[src/rtl/fifo_pkg.sv]
// fifo_pkg: shared definitions for the FIFO read-side packer.
//   FIFO_DSIZE      - default FIFO entry width in bits
//   rd_pack_state_t - packer FSM state (S_FILL accumulates, S_FLUSH closes a partial word)
//   keep_mask()     - low-order mask with 'cnt' bits set, used as lane keep bits
package fifo_pkg;

    localparam int FIFO_DSIZE = 8;

    typedef enum logic [0:0] {
        S_FILL  = 1'b0,
        S_FLUSH = 1'b1
    } rd_pack_state_t;

    // Mask of 'cnt' contiguous ones starting at bit 0; saturates at 32 lanes.
    function automatic logic [31:0] keep_mask(input int unsigned cnt);
        logic [31:0] mask_v;
        if (cnt >= 32'd32) begin
            mask_v = 32'hFFFF_FFFF;
        end else begin
            mask_v = (32'd1 << cnt) - 32'd1;
        end
        return mask_v;
    endfunction

endpackage

[src/rtl/fifo_rd_packer_slot.sv]
// pack_out_slot: one-entry output register for the packed wide stream.
// Ports:
//   rclk, rrst          - read-domain clock, synchronous active-high reset
//   load                - capture load_data/load_keep this edge (only when slot_free)
//   load_data/load_keep - word and lane-keep bits to present downstream
//   m_ready             - downstream accept
//   m_valid/m_data/m_keep - registered output word
//   slot_free           - slot can accept a load this cycle (empty or draining)
module pack_out_slot #(
    parameter int OSIZE = 32,
    parameter int PACK  = 4
) (
    input  logic             rclk,
    input  logic             rrst,
    input  logic             load,
    input  logic [OSIZE-1:0] load_data,
    input  logic [PACK-1:0]  load_keep,
    input  logic             m_ready,
    output logic             m_valid,
    output logic [OSIZE-1:0] m_data,
    output logic [PACK-1:0]  m_keep,
    output logic             slot_free
);

    logic             valid_r;
    logic [OSIZE-1:0] data_r;
    logic [PACK-1:0]  keep_r;

    // A held word may be replaced in the same cycle it is accepted downstream.
    assign slot_free = !valid_r || m_ready;

    // Output register: load wins over drain; data/keep only change on a load.
    always_ff @(posedge rclk) begin
        if (rrst) begin
            valid_r <= 1'b0;
            data_r  <= {OSIZE{1'b0}};
            keep_r  <= {PACK{1'b0}};
        end else if (load) begin
            valid_r <= 1'b1;
            data_r  <= load_data;
            keep_r  <= load_keep;
        end else if (valid_r && m_ready) begin
            valid_r <= 1'b0;
        end
    end

    assign m_valid = valid_r;
    assign m_data  = data_r;
    assign m_keep  = keep_r;

endmodule

[src/rtl/fifo_rd_packer.sv]
// fifo_rd_packer: drains DSIZE-wide entries from a first-word-fall-through FIFO
// and packs PACK consecutive entries into one wide word with per-lane keep bits.
// A flush pulse closes a partially filled word early (empty words never emitted).
// Ports:
//   rclk, rrst  - read-domain clock, synchronous active-high reset
//   rdata       - FIFO head entry, valid while rempty=0
//   rempty      - FIFO empty flag
//   r_valid     - pop strobe to the FIFO (combinational, never set in reset or when empty)
//   flush       - single-cycle request to emit the current partial word
//   m_data      - packed word, entry 0 in the LSBs
//   m_keep      - lane i holds data when bit i is set
//   m_valid     - output word valid
//   m_ready     - downstream accept
module fifo_rd_packer
    import fifo_pkg::*;
#(
    parameter int DSIZE = FIFO_DSIZE,
    parameter int PACK  = 4,
    parameter int OSIZE = DSIZE * PACK
) (
    input  logic             rclk,
    input  logic             rrst,
    input  logic [DSIZE-1:0] rdata,
    input  logic             rempty,
    output logic             r_valid,
    input  logic             flush,
    output logic [OSIZE-1:0] m_data,
    output logic [PACK-1:0]  m_keep,
    output logic             m_valid,
    input  logic             m_ready
);

    localparam int CW = (PACK > 1) ? $clog2(PACK) : 1;
    localparam logic [CW-1:0] LAST_CNT = CW'(PACK - 1);
    localparam logic [CW-1:0] CNT_ONE  = CW'(32'd1);
    localparam logic [CW-1:0] CNT_ZERO = {CW{1'b0}};

    rd_pack_state_t   state_r;
    rd_pack_state_t   next_state_s;
    logic [CW-1:0]    cnt_r;
    logic [OSIZE-1:0] acc_r;
    logic             slot_free_s;
    logic             last_lane_s;
    logic             pop_s;
    logic             flush_load_s;
    logic [OSIZE-1:0] full_word_s;
    logic             load_s;
    logic [OSIZE-1:0] load_data_s;
    logic [PACK-1:0]  load_keep_s;

    assign last_lane_s  = (cnt_r == LAST_CNT);
    assign flush_load_s = (state_r == S_FLUSH) && (cnt_r != CNT_ZERO) && slot_free_s;

    // Pop decision: the final lane may only be taken when the slot can accept the word.
    always_comb begin
        pop_s = 1'b0;
        if (rrst) begin
            pop_s = 1'b0;
        end else if (state_r == S_FILL) begin
            pop_s = !rempty && (!last_lane_s || slot_free_s);
        end else begin
            pop_s = 1'b0;
        end
    end

    assign r_valid = pop_s;

    // Accumulator with the current head merged into lane cnt (word completed by a pop).
    always_comb begin
        full_word_s = acc_r;
        full_word_s[int'(cnt_r) * DSIZE +: DSIZE] = rdata;
    end

    // Output-slot load: a completing pop fills all lanes; a flush emits only filled lanes.
    always_comb begin
        load_s      = 1'b0;
        load_data_s = {OSIZE{1'b0}};
        load_keep_s = {PACK{1'b0}};
        if (pop_s && last_lane_s) begin
            load_s      = 1'b1;
            load_data_s = full_word_s;
            load_keep_s = {PACK{1'b1}};
        end else if (flush_load_s) begin
            load_s      = 1'b1;
            load_data_s = acc_r;
            load_keep_s = PACK'(keep_mask(32'(cnt_r)));
        end else begin
            load_s      = 1'b0;
        end
    end

    // Next-state: flush while filling is latched; flush while flushing is ignored.
    always_comb begin
        next_state_s = state_r;
        case (state_r)
            S_FILL: begin
                if (flush) begin
                    next_state_s = S_FLUSH;
                end else begin
                    next_state_s = S_FILL;
                end
            end
            S_FLUSH: begin
                if (cnt_r == CNT_ZERO) begin
                    next_state_s = S_FILL;
                end else if (slot_free_s) begin
                    next_state_s = S_FILL;
                end else begin
                    next_state_s = S_FLUSH;
                end
            end
            default: begin
                next_state_s = S_FILL;
            end
        endcase
    end

    // FSM state register.
    always_ff @(posedge rclk) begin
        if (rrst) begin
            state_r <= S_FILL;
        end else begin
            state_r <= next_state_s;
        end
    end

    // Fill counter and lane accumulator; cleared whenever a word leaves for the slot.
    always_ff @(posedge rclk) begin
        if (rrst) begin
            cnt_r <= CNT_ZERO;
            acc_r <= {OSIZE{1'b0}};
        end else if (pop_s) begin
            if (last_lane_s) begin
                cnt_r <= CNT_ZERO;
                acc_r <= {OSIZE{1'b0}};
            end else begin
                acc_r[int'(cnt_r) * DSIZE +: DSIZE] <= rdata;
                cnt_r <= cnt_r + CNT_ONE;
            end
        end else if (flush_load_s) begin
            cnt_r <= CNT_ZERO;
            acc_r <= {OSIZE{1'b0}};
        end
    end

    pack_out_slot #(
        .OSIZE (OSIZE),
        .PACK  (PACK)
    ) u_slot (
        .rclk      (rclk),
        .rrst      (rrst),
        .load      (load_s),
        .load_data (load_data_s),
        .load_keep (load_keep_s),
        .m_ready   (m_ready),
        .m_valid   (m_valid),
        .m_data    (m_data),
        .m_keep    (m_keep),
        .slot_free (slot_free_s)
    );

endmodule

[config.mk]
export PLATFORM = asap7
export DESIGN_NAME = fifo_rd_packer
export DESIGN_NICKNAME = d
export VERILOG_FILES = /design/src/rtl/fifo_pkg.sv /design/src/rtl/fifo_rd_packer_slot.sv /design/src/rtl/fifo_rd_packer.sv
export SDC_FILE = /design/constraint.sdc
export NUM_CORES = 1
export LEC_CHECK = 0
export CAP_MARGIN = 20
export CORE_MARGIN = 2
export CORE_UTILIZATION = 30
export CORNER = BC
export CTS_CLUSTER_DIAMETER = 40
export DETAILED_ROUTE_END_ITERATION = 7
export DONT_BUFFER_PORTS = 1
export REMOVE_ABC_BUFFERS = 1
export SYNTH_ARGS = -nofsm -noshare
export SYNTH_HDL_FRONTEND = slang
export SYNTH_HIERARCHICAL = 1
export SYNTH_MINIMUM_KEEP_SIZE = 0
export SYNTH_SLANG_ARGS = --single-unit
[constraint.sdc]
# times in ps, capacitances in fF
create_clock -name rclk -period 507 [get_ports rclk]
set_clock_uncertainty 5 [all_clocks]
set_input_delay 0 -clock rclk [delete_from_list [all_inputs] [get_ports rclk]]
set_output_delay 0 -clock rclk [all_outputs]
set_load 1 [all_outputs]
==> results.md, run 1 <==
- Least-Margin Pin Slew: ~150 ps
- Crit-path max FO: 45
- Via/cell ratio: 5.67
- Syn Inst Count: 381
- Total grt overflow: 0
- Die X: roughly 17 µm
- CTS Hold Buffers Added: 65
- RSZ-0062 raised after global routing: false
- Post-DR wirelength/cell: 1.73 µm
- Most frequent cells in the layout: INVx1 (75), DFFHQNx1 (72), BUFx2 (67)
- Mapped Avg Cell Area: roughly 0.13 µm²
- Cell Area, Placed: around 49 µm²
- CTS Root Buffer Type: BUFx4
- CTS clk-pin slew, worst paths: about 17 ps
- Fraction of layout cells with a size suffix above 1: roughly 42%
- Post-CTS sizing: 0
- Starting Density: a little under a third
- Residual DRC: 0
- P_leak: 32.9 nW
- Tcrit/Tclk final: a little over two thirds
- # diodes: 0
- Max Slew Vio Count: 0
- CTS tree: done
- Die ar.: 283 µm²
- Yosys Warn Count: 33
- Final Cell Area: 55.9 µm²
- HPWL after DPL: roughly 630 µm
- Yosys cell types: 25
- Vias: between 3000 and 4000
- Register area share after synthesis: 42.6%
- Post-CTS Repair Setup Buffers: 0
- First-pass GRT wire length: about 1.5 mm
- Num CTS Buffers: 9
- I/O pins: 51
- 1st-iter DRT viols: 110
- Startpoint Class: flop
- Worst VDD drop: 1.88 mV
- Clock Sinks: approximately 70
- Max H-tree Level: 3
- Fin util: a little over a third
- Cell Area, Synth: between 40 and 50 µm²
- Total GRT Usage: just over 4%
- CP Class: flop to flop
- Minimum clock period: roughly 350 ps
- Endpoints failing setup: 0
- Routed WL: approximately 920 µm
- Required @ worst endpoint: around 540 ps
- Final #Nets: 450
- RePlAce Congestion: ~0.52
- Number of global-route vias before repair: 3028
- Fmax: ~2.8 GHz
- PortBufs: 0
- Total negative slack: 0 ps
- Slew Limit Headroom: between 50 and 60%
- CP arrival: around 390 ps
- Deepest clock path buffer count: 2
- Final ANT Viol Nets: 0
- Final hold violations: 0
- Die Height: 16.8 µm
- Max cap viols: 0
- Area Overhead vs Synth: 13.5%
- PwrDens: 7290 mW/mm²
- Floorplan core area: 158 µm²
- #FFs+latches synth: between 70 and 80
- Commonest non-fill, non-tap cell in the layout: INVx1
- CP Capture Type: flop
- Largest net degree at the start of global routing: 75
- # rows: 46
- Initial DRT Pass Iterations: 2
- Clk Latency, worst-skew pair: 47 ps
- Outcome: finished clean
- Min-delay worst type: input pin to flop
==> registers in the layout, indices dropped and copies added (netlist names) <==
name            count
u_slot/m_data      32
state_r             1
acc_r              32
u_slot/m_valid      1
u_slot/m_keep       4
cnt_r               2
==> power by group <==
part | switching [mW] | total, mW | internal (mW) | leakage, nW
registers | 0.00441 | 0.222 | 0.218 | 11.9
clock network | 0.0789 | 0.155 | 0.0757 | 1.41
logic | 0.0172 | 0.0305 | 0.0133 | 19.6
total | 0.101 | 0.407 | 0.307 | 32.9
==> final cells by class <==
type | instances | area (µm²)
sequential | 72 | 21.0
tap | 92 | 2.68
multi-input combinational | 209 | 21.8
fill | 788 | 102
timing repair buffer | 68 | 5.22
inverter | 77 | 3.41
clock buffer | 11 | 1.43
clock inverter | 4 | 0.321
==> layer usage <==
metal | GRT usage, % | part of all wire (%) | routed length (µm) | up-vias
M2 | 9.00 | 42 | 386 | 1566
M4 | 2.26 | 8.8 | 81 | 32
M7 | 0 | 0 | 0 | -
M3 | 7.97 | 47 | 437 | 124
M6 | 0 | 0 | 0 | 0
M1 | - | - | - | 1298
M5 | 0.730 | 1.8 | 17 | 0
==> cells in the mapped netlist <==
master / number / area, µm²
AND3x1: 11 / 0.962
BUFx2: 7 / 0.510
NAND2x1: 3 / 0.262
AND2x4: 2 / 0.292
BUFx12f: 3 / 0.787
BUFx6f: 10 / 1.46
AND3x2: 1 / 0.102
OR4x1: 1 / 0.102
NOR2x1: 44 / 3.85
OR2x2: 1 / 0.0875
AND4x1: 3 / 0.306
AO22x1: 32 / 4.20
OAI21x1: 1 / 0.117
DFFHQNx1: 72 / 21.0
AO21x1: 5 / 0.437
AND2x2: 35 / 3.06
OA21x2: 39 / 3.98
INVx1: 75 / 3.28
NOR2x2: 21 / 3.06
INVx2: 1 / 0.0583
BUFx3: 3 / 0.262
AOI21x1: 3 / 0.350
OR3x1: 5 / 0.437
OA211x2: 2 / 0.233
INVx3: 1 / 0.0729
==> final timing paths <==
kind | startpoint | to | slack (ps) | cells past startpoint
max | cnt_r[1] | u_slot/m_data[24] | 155 | 8
min | rdata[4] | acc_r[4] | 1 | 5
max reg2reg | cnt_r[1] | u_slot/m_data[24] | 155 | 8
min reg2reg | acc_r[27] | acc_r[27] | 35 | 2
==> worst max-delay path: stages (launching register included) <==
cell	delay, ps
DFFHQNx1	66
NAND2x1	25
AND3x1	42
NOR2x2	11
BUFx3	42
INVx3	57
BUFx16f	32
AND2x2	19
OA21x2	15
==> kinds of logic after synthesis <==
group | share of synthesized area (%)
DFF | 42.6
AOI/OAI and AO/OA | 18.9
and+or+nand+nor | 25.4
buffers and inverters | 13.1
==> per-stage QoR <==
stage | worst slack (ps) | std cells | hold WS [ps] | total power, mW
after floorplan | 147 | 358 | -10.3 | 0.246
after global placement | 142 | 451 | -8.78 | 0.248
after detailed placement | 135 | 451 | -8.74 | 0.249
after CTS | 138 | 531 | 0.147 | 0.409
after global routing | 140 | 533 | 0.270 | 0.417
final | 155 | 533 | 1.11 | 0.407
Power figures use the tool's default switching activity.
==> run 2: changes to the inputs <==
Settings changed: ABC_AREA from default to 1.
Clock period 507 ps to 330 ps, I/O delays scaled along.
==> run 2 against run 1 <==
Largest cell class unchanged. Utilization decreased by 2.7 points. Combinational power increased to 4.9 times the previous value. Sequential cell count unchanged. The run now ends with hold timing unresolved. Sequential power increased by 61%.
==> results.md, run 2 <==
- Outcome: finished with violations
- Failing checks: hold timing
- Area Overhead vs Synth: 6.35%
- Mapped Avg Cell Area: about 0.13 µm²
- Via/cell ratio: slightly above 6
- Post-DR wirelength/cell: roughly 1.9 µm
- 1st-iter DRT viols: 75
- Minimum clock period: 285 ps
- # rows: 55
- Critical-path cell list: INVx1, NAND2x1, BUFx2, INVx1, NAND2x1, NAND2x2, NAND2x2, AND2x4, BUFx6f, OAI21x1, NOR2x2
- RSZ-0062 raised after global routing: false
- Final hold violations: 1
- Most frequent cells in the layout: INVx1 (75), DFFHQNx1 (72), NOR2x2 (60)
- Hold Path Stages: 2
- Hold_ws: -0.0515 ps
- First-pass GRT wire length: 2.06 mm
- Slew Limit Headroom: a little under a third
- #FFs+latches synth: 72
- Main synth FF type: DFFHQNx1
- Initial DRT Pass Iterations: 4
- Final Cell Area: roughly 73 µm²
- CP Class: flop to flop
- FFs w/ async S/R, synth: 0%
- Final #Nets: 570
- P_leak: 44.3 nW
- Post-synth top cells: INVx1 (75), DFFHQNx1 (72), NOR2x2 (60)
- Num CTS Buffers: 9
- Cell Area, Placed: approximately 67 µm²
- Max Slew Vio Count: 0
- Max cap viols: 0
- Fmax: 3.50 GHz
- Worst hold start: rrst
- Buffer and inverter count on the worst path: 4
- Deepest clock path buffer count: 2
- RePlAce Congestion: approximately 0.52
- Total grt overflow: 0
- Yosys Warn Count: 33
- Vias: approximately 4000
- # diodes: 0
- Die Height: between 15 and 20 µm
- Clock Sinks: a little over 70
- Syn Inst Count: 520
- Critical register-to-register path startpoint: u_slot/m_valid
- Reg2reg end: u_slot/m_data[16]
- Number of global-route vias before repair: 3964
- Startpoint Class: flop
- Post-synth top area share: between 30% and 40%
- R2R setup slack: roughly 45 ps
- Max H-tree Level: 3
- Top Family by Delay on Critical Path: simple AND/OR/NAND/NOR gates
- PortBufs: 0
- Post-CTS sizing: 0
- CP arrival: approximately 320 ps
- Fraction of layout cells with a size suffix above 1: roughly 29%
- Slowest cell on crit path: DFFHQNx1
- Reg2Reg Depth: 11
- Top-count cell post-synth: INVx1
- Tcrit/Tclk final: about 87%
- Routed WL: between 1 and 1.5 mm
- Starting Density: between 30% and 40%
- Least-Margin Pin Slew: about 220 ps
- Required @ worst endpoint: about 360 ps
- CTS Hold Buffers Added: 57
- PwrDens: approximately 11000 mW/mm²
- Clk Latency, worst-skew pair: 48 ps
- Register area share after synthesis: a little under a third
- CTS Root Buffer Type: BUFx4
- CTS clk-pin slew, worst paths: about 17 ps
- Endpoints failing setup: 0
- HPWL after DPL: slightly below 900 µm
- Final ANT Viol Nets: 0
- Yosys cell types: 24
- CTS tree: done
- Largest net degree at the start of global routing: 59
- Post-CTS Repair Setup Buffers: 0
- I/O pins: 51
- Crit-path max FO: 20
- Die X: 19.1 µm
- Total GRT Usage: 4.44%
- Power Total: ~0.79 mW
- Top cells by area, synth: DFFHQNx1 (31%), NOR2x2 (13%), OAI21x1 (8.8%)
- Commonest non-fill, non-tap cell in the layout: INVx1
- Worst VDD drop: about 2.3 mV
- Critical Path Max Stage Delay: 38 ps
- Post-synth top area cell: DFFHQNx1
- Die ar.: around 370 µm²
- Cell Area, Synth: 68.7 µm²
- Min-delay worst type: input pin to flop
- Residual DRC: 0
- CP Capture Type: flop
- Hold EP: acc_r[1]
- Floorplan core area: about 220 µm²
run 2: changes by cell type in the layout (fill, tap and decap cells not counted), sizes merged, moves of 32 or more:
cell	before	now
AND2	37	3
AO21	5	40
AO22	32	0
AOI21	3	44
NAND2	3	49
NOR2	65	107
OA21	39	0
OAI21	1	52
run 2: worst max path at each step:
| stage | startpoint | end | slack (ps) | cells after the start |
|---|---|---|---|---|
| global route | u_slot/m_valid | u_slot/m_data[31] | 31 | 11 |
| detailed placement | u_slot/m_valid | u_slot/m_data[16] | 58 | 10 |
| finish | u_slot/m_valid | u_slot/m_data[16] | 45 | 11 |
| CTS | u_slot/m_valid | u_slot/m_valid | 50 | 11 |
| global placement | u_slot/m_valid | u_slot/m_data[16] | 61 | 10 |
| floorplan | cnt_r[1] | u_slot/m_keep[0] | -69 | 7 |
run 2: final cells by class:
class,count,area (µm²)
fillers,1051,151
well taps,110,3.21
multi-input cells,333,38.1
inverters,79,3.97
repair buffers,62,4.71
clock buffers,16,2.11
flip-flops and latches,72,21.0
run 2: where the power goes:
| part | switching (mW) | internal (mW) |
|---|---|---|
| Clock | 0.119 | 0.161 |
| Combinational | 0.102 | 0.0475 |
| Sequential | 0.00734 | 0.350 |
run 2: cells by family after synthesis:
kind of cell,after synthesis,synth area share [%]
AOI/OAI and AO/OA,137,21.6
buffers and inverters,115,14.0
DFF,72,30.6
and+or+nand+nor,196,33.8
run 2: per-stage QoR:
step	hold slack (ps)	std cells	setup TNS, ps	utilization (%)	worst slack, ps
3_5_place_dp	-3.78	599	0	29.8	57.9
4_1_cts	0.350	672	0	32.6	49.9
5_1_grt	0.533	672	0	32.6	31.2
3_3_place_gp	-4.00	599	0	29.8	61.3
6_report	-0.0515	672	0	32.6	44.5
2_1_floorplan	-10.3	484	-2460	-	-68.5
run 2: routing by layer:
| layer | GRT usage, % | wire length, µm | vias to the layer above |
|---|---|---|---|
| M1 | - | - | 1687 |
| M2 | 9.64 | 539 | 2226 |
| M3 | 8.93 | 633 | 117 |
| M4 | 2.13 | 95 | 35 |
| M5 | 0.851 | 27 | 0 |
| M6 | 0 | 0 | 0 |
| M7 | 0 | 0 | - |
==> run 3: changes to the inputs <==
Settings changed: REMOVE_ABC_BUFFERS 1 to default.
==> run 3 against run 2 <==
The run now ends clean. Total power fell by 3.3%. Die area did not move. Sequential power barely moved. Critical path type unchanged. Critical endpoint is now u_slot/m_data[6]. Largest power group unchanged.
==> results.md, run 3 (synthesized netlist as in run 2, its figures left out) <==
- CTS Root Buffer Type: BUFx4
- P_sw: 0.238 mW
- Commonest non-fill, non-tap cell in the layout: INVx1
- Minimum clock period: 298 ps
- Residual DRC: 0
- Least-Margin Pin Slew: about 190 ps
- Fmax: 3.36 GHz
- Worst VDD drop: between 2 and 2.5 mV
- Top Family by Delay on Critical Path: simple AND/OR/NAND/NOR gates
- Endpoints failing setup: 0
- Startpoint Class: flop
- 1st-iter DRT viols: 35
- PwrDens: 10500 mW/mm²
- Critical Path Max Stage Delay: between 60 and 70 ps
- DP Cell Count: ~600
- Reg2Reg Depth: 9
- Tcrit/Tclk final: 90.2%
- Final hold violations: 0
- Comb pwr share: between 10% and 20%
- Clk pwr share: 33.3%
- PortBufs: 0
- Routed WL: 1.37 mm
- Total grt overflow: 0
- Vias: roughly 4200
- CP Capture Type: flop
- First-pass GRT wire length: approximately 2.2 mm
- CTS tree: done
- CP Class: flop to flop
- I/O pins: between 50 and 60
- Total GRT Usage: roughly 4.7%
- Fillcell total: around 1100
- Total negative slack: 0 ps
- Final ANT Viol Nets: 0
- Num CTS Buffers: 9
- # diodes: 0
- RSZ-0062 raised after global routing: false
- Via/cell ratio: around 6.3
- P_leak: between 40 and 50 nW
- Most frequent cells in the layout: INVx1 (75), DFFHQNx1 (72), NOR2x2 (60)
- Min-delay worst type: input pin to flop
- Non-filler instance count after layout: 671
- Max cap viols: 0
- Critical-path cell list: INVx1, NOR3x2, BUFx2, NAND2x2, BUFx3, NOR2x2, AO21x1, NOR2x2, NOR2x2
- Wire length on M3: between 600 and 700 µm
- Final #Nets: 569
- Number of global-route vias before repair: 4074
- Wl on M2: 561 µm
- CP Depth: 9
- Buffer and inverter count on the worst path: 3
- Area occupied by multi-input gates: approximately 38 µm²
- Crit-path max FO: 33
- RePlAce Congestion: 0.526
- Die X: approximately 19 µm
- Post-Syn Nets: 533
- CP arrival: around 340 ps
- # rows: 55
- Area Overhead vs Synth: 5.88%
- Most frequent cell on the critical path: NOR2x2
- Initial DRT Pass Iterations: 3
- Die Height: around 19 µm
- Clk Latency, worst-skew pair: roughly 48 ps
- Reg area: between 20 and 25 µm²
- HPWL after DPL: approximately 940 µm
- Slowest cell on crit path: NOR2x2
- Post-DR wirelength/cell: around 2.0 µm
- Highest routed layer: M5
- Clock Sinks: slightly above 70
- Starting Density: between 30% and 40%
- Max H-tree Level: 3
- Slew Limit Headroom: roughly two fifths
- Hold Path Stages: 7
- Reg power frac: 46.9%
- Fraction of layout cells with a size suffix above 1: 28.5%
- Hold_ws: 3.51 ps
- DR WL M4: ~150 µm
- Required @ worst endpoint: roughly 370 ps
- Sw Share: around 31%
- Outcome: finished clean
- Largest net degree at the start of global routing: 59
- Internal: approximately 0.52 mW
- Fin util: around 33%
- Floorplan core area: between 200 and 250 µm²
- CTS clk-pin slew, worst paths: roughly 19 ps
- Max Slew Vio Count: 0
- Die ar.: between 300 and 400 µm²
- Deepest clock path buffer count: 2
[run 3: cell types whose count changed in the layout (fill, tap and decap cells not counted)]
| cell | change |
|---|---|
| BUFx4f | +1 |
| BUFx12 | -2 |
| INVx5 | +1 |
| BUFx2 | -3 |
| INVx3 | +2 |
[run 3: final cells by class]
class / count / area share, %
clock inverter: 3 / 0.341
tap: 110 / 4.41
timing repair buffer: 61 / 6.38
clock buffer: 13 / 2.23
sequential: 72 / 28.9
multi-input combinational: 333 / 52.3
inverter: 79 / 5.45
[run 3: repair_timing]
| action | 4_1_cts | 5_1_grt |
|---|---|---|
| gates resized for setup | 0 | 0 |
| hold buffers | 56 | 0 |
| setup buffers | 0 | 0 |
| endpoints found under the hold margin | 72 | 0 |
[run 3: routing by layer]
metal | track usage (%) | vias up
M1 | - | 1685
M2 | 10.8 | 2281
M3 | 8.37 | 197
M4 | 2.25 | 34
M5 | 1.57 | 0
M6 | 0 | 0
M7 | 0 | -
[run 3: worst min-delay path, delay by kind of cell]
family | cells | cell delay [ps]
buffers and inverters | 4 | 46
AOI/OAI and AO/OA | 2 | 15
and+or+nand+nor | 1 | 8
[run 3: worst paths after layout]
kind / start / to / slack (ps)
max: state_r / u_slot/m_data[6] / 32
max reg2reg: state_r / u_slot/m_data[6] / 32
min: rdata[6] / acc_r[14] / 4
min reg2reg: acc_r[24] / acc_r[24] / 43
[run 3: through the flow]
step	power [mW]	area (µm²)	worst slack (ps)
final	0.761	72.7	32.4
after global routing	0.783	72.7	17.5
after CTS	0.766	72.7	31.4
after detailed placement	0.499	66.8	30.6
after global placement	0.497	66.8	36.0
after floorplan	0.510	68.7	86.9
[run 3: power by group through the flow]
stage	Clock (mW)	Sequential, mW	Combinational [mW]
3_5_place_dp	0	0.370	0.130
5_1_grt	0.265	0.357	0.160
4_1_cts	0.257	0.357	0.152
6_report	0.253	0.357	0.151
3_3_place_gp	0	0.369	0.128
2_1_floorplan	0	0.368	0.142
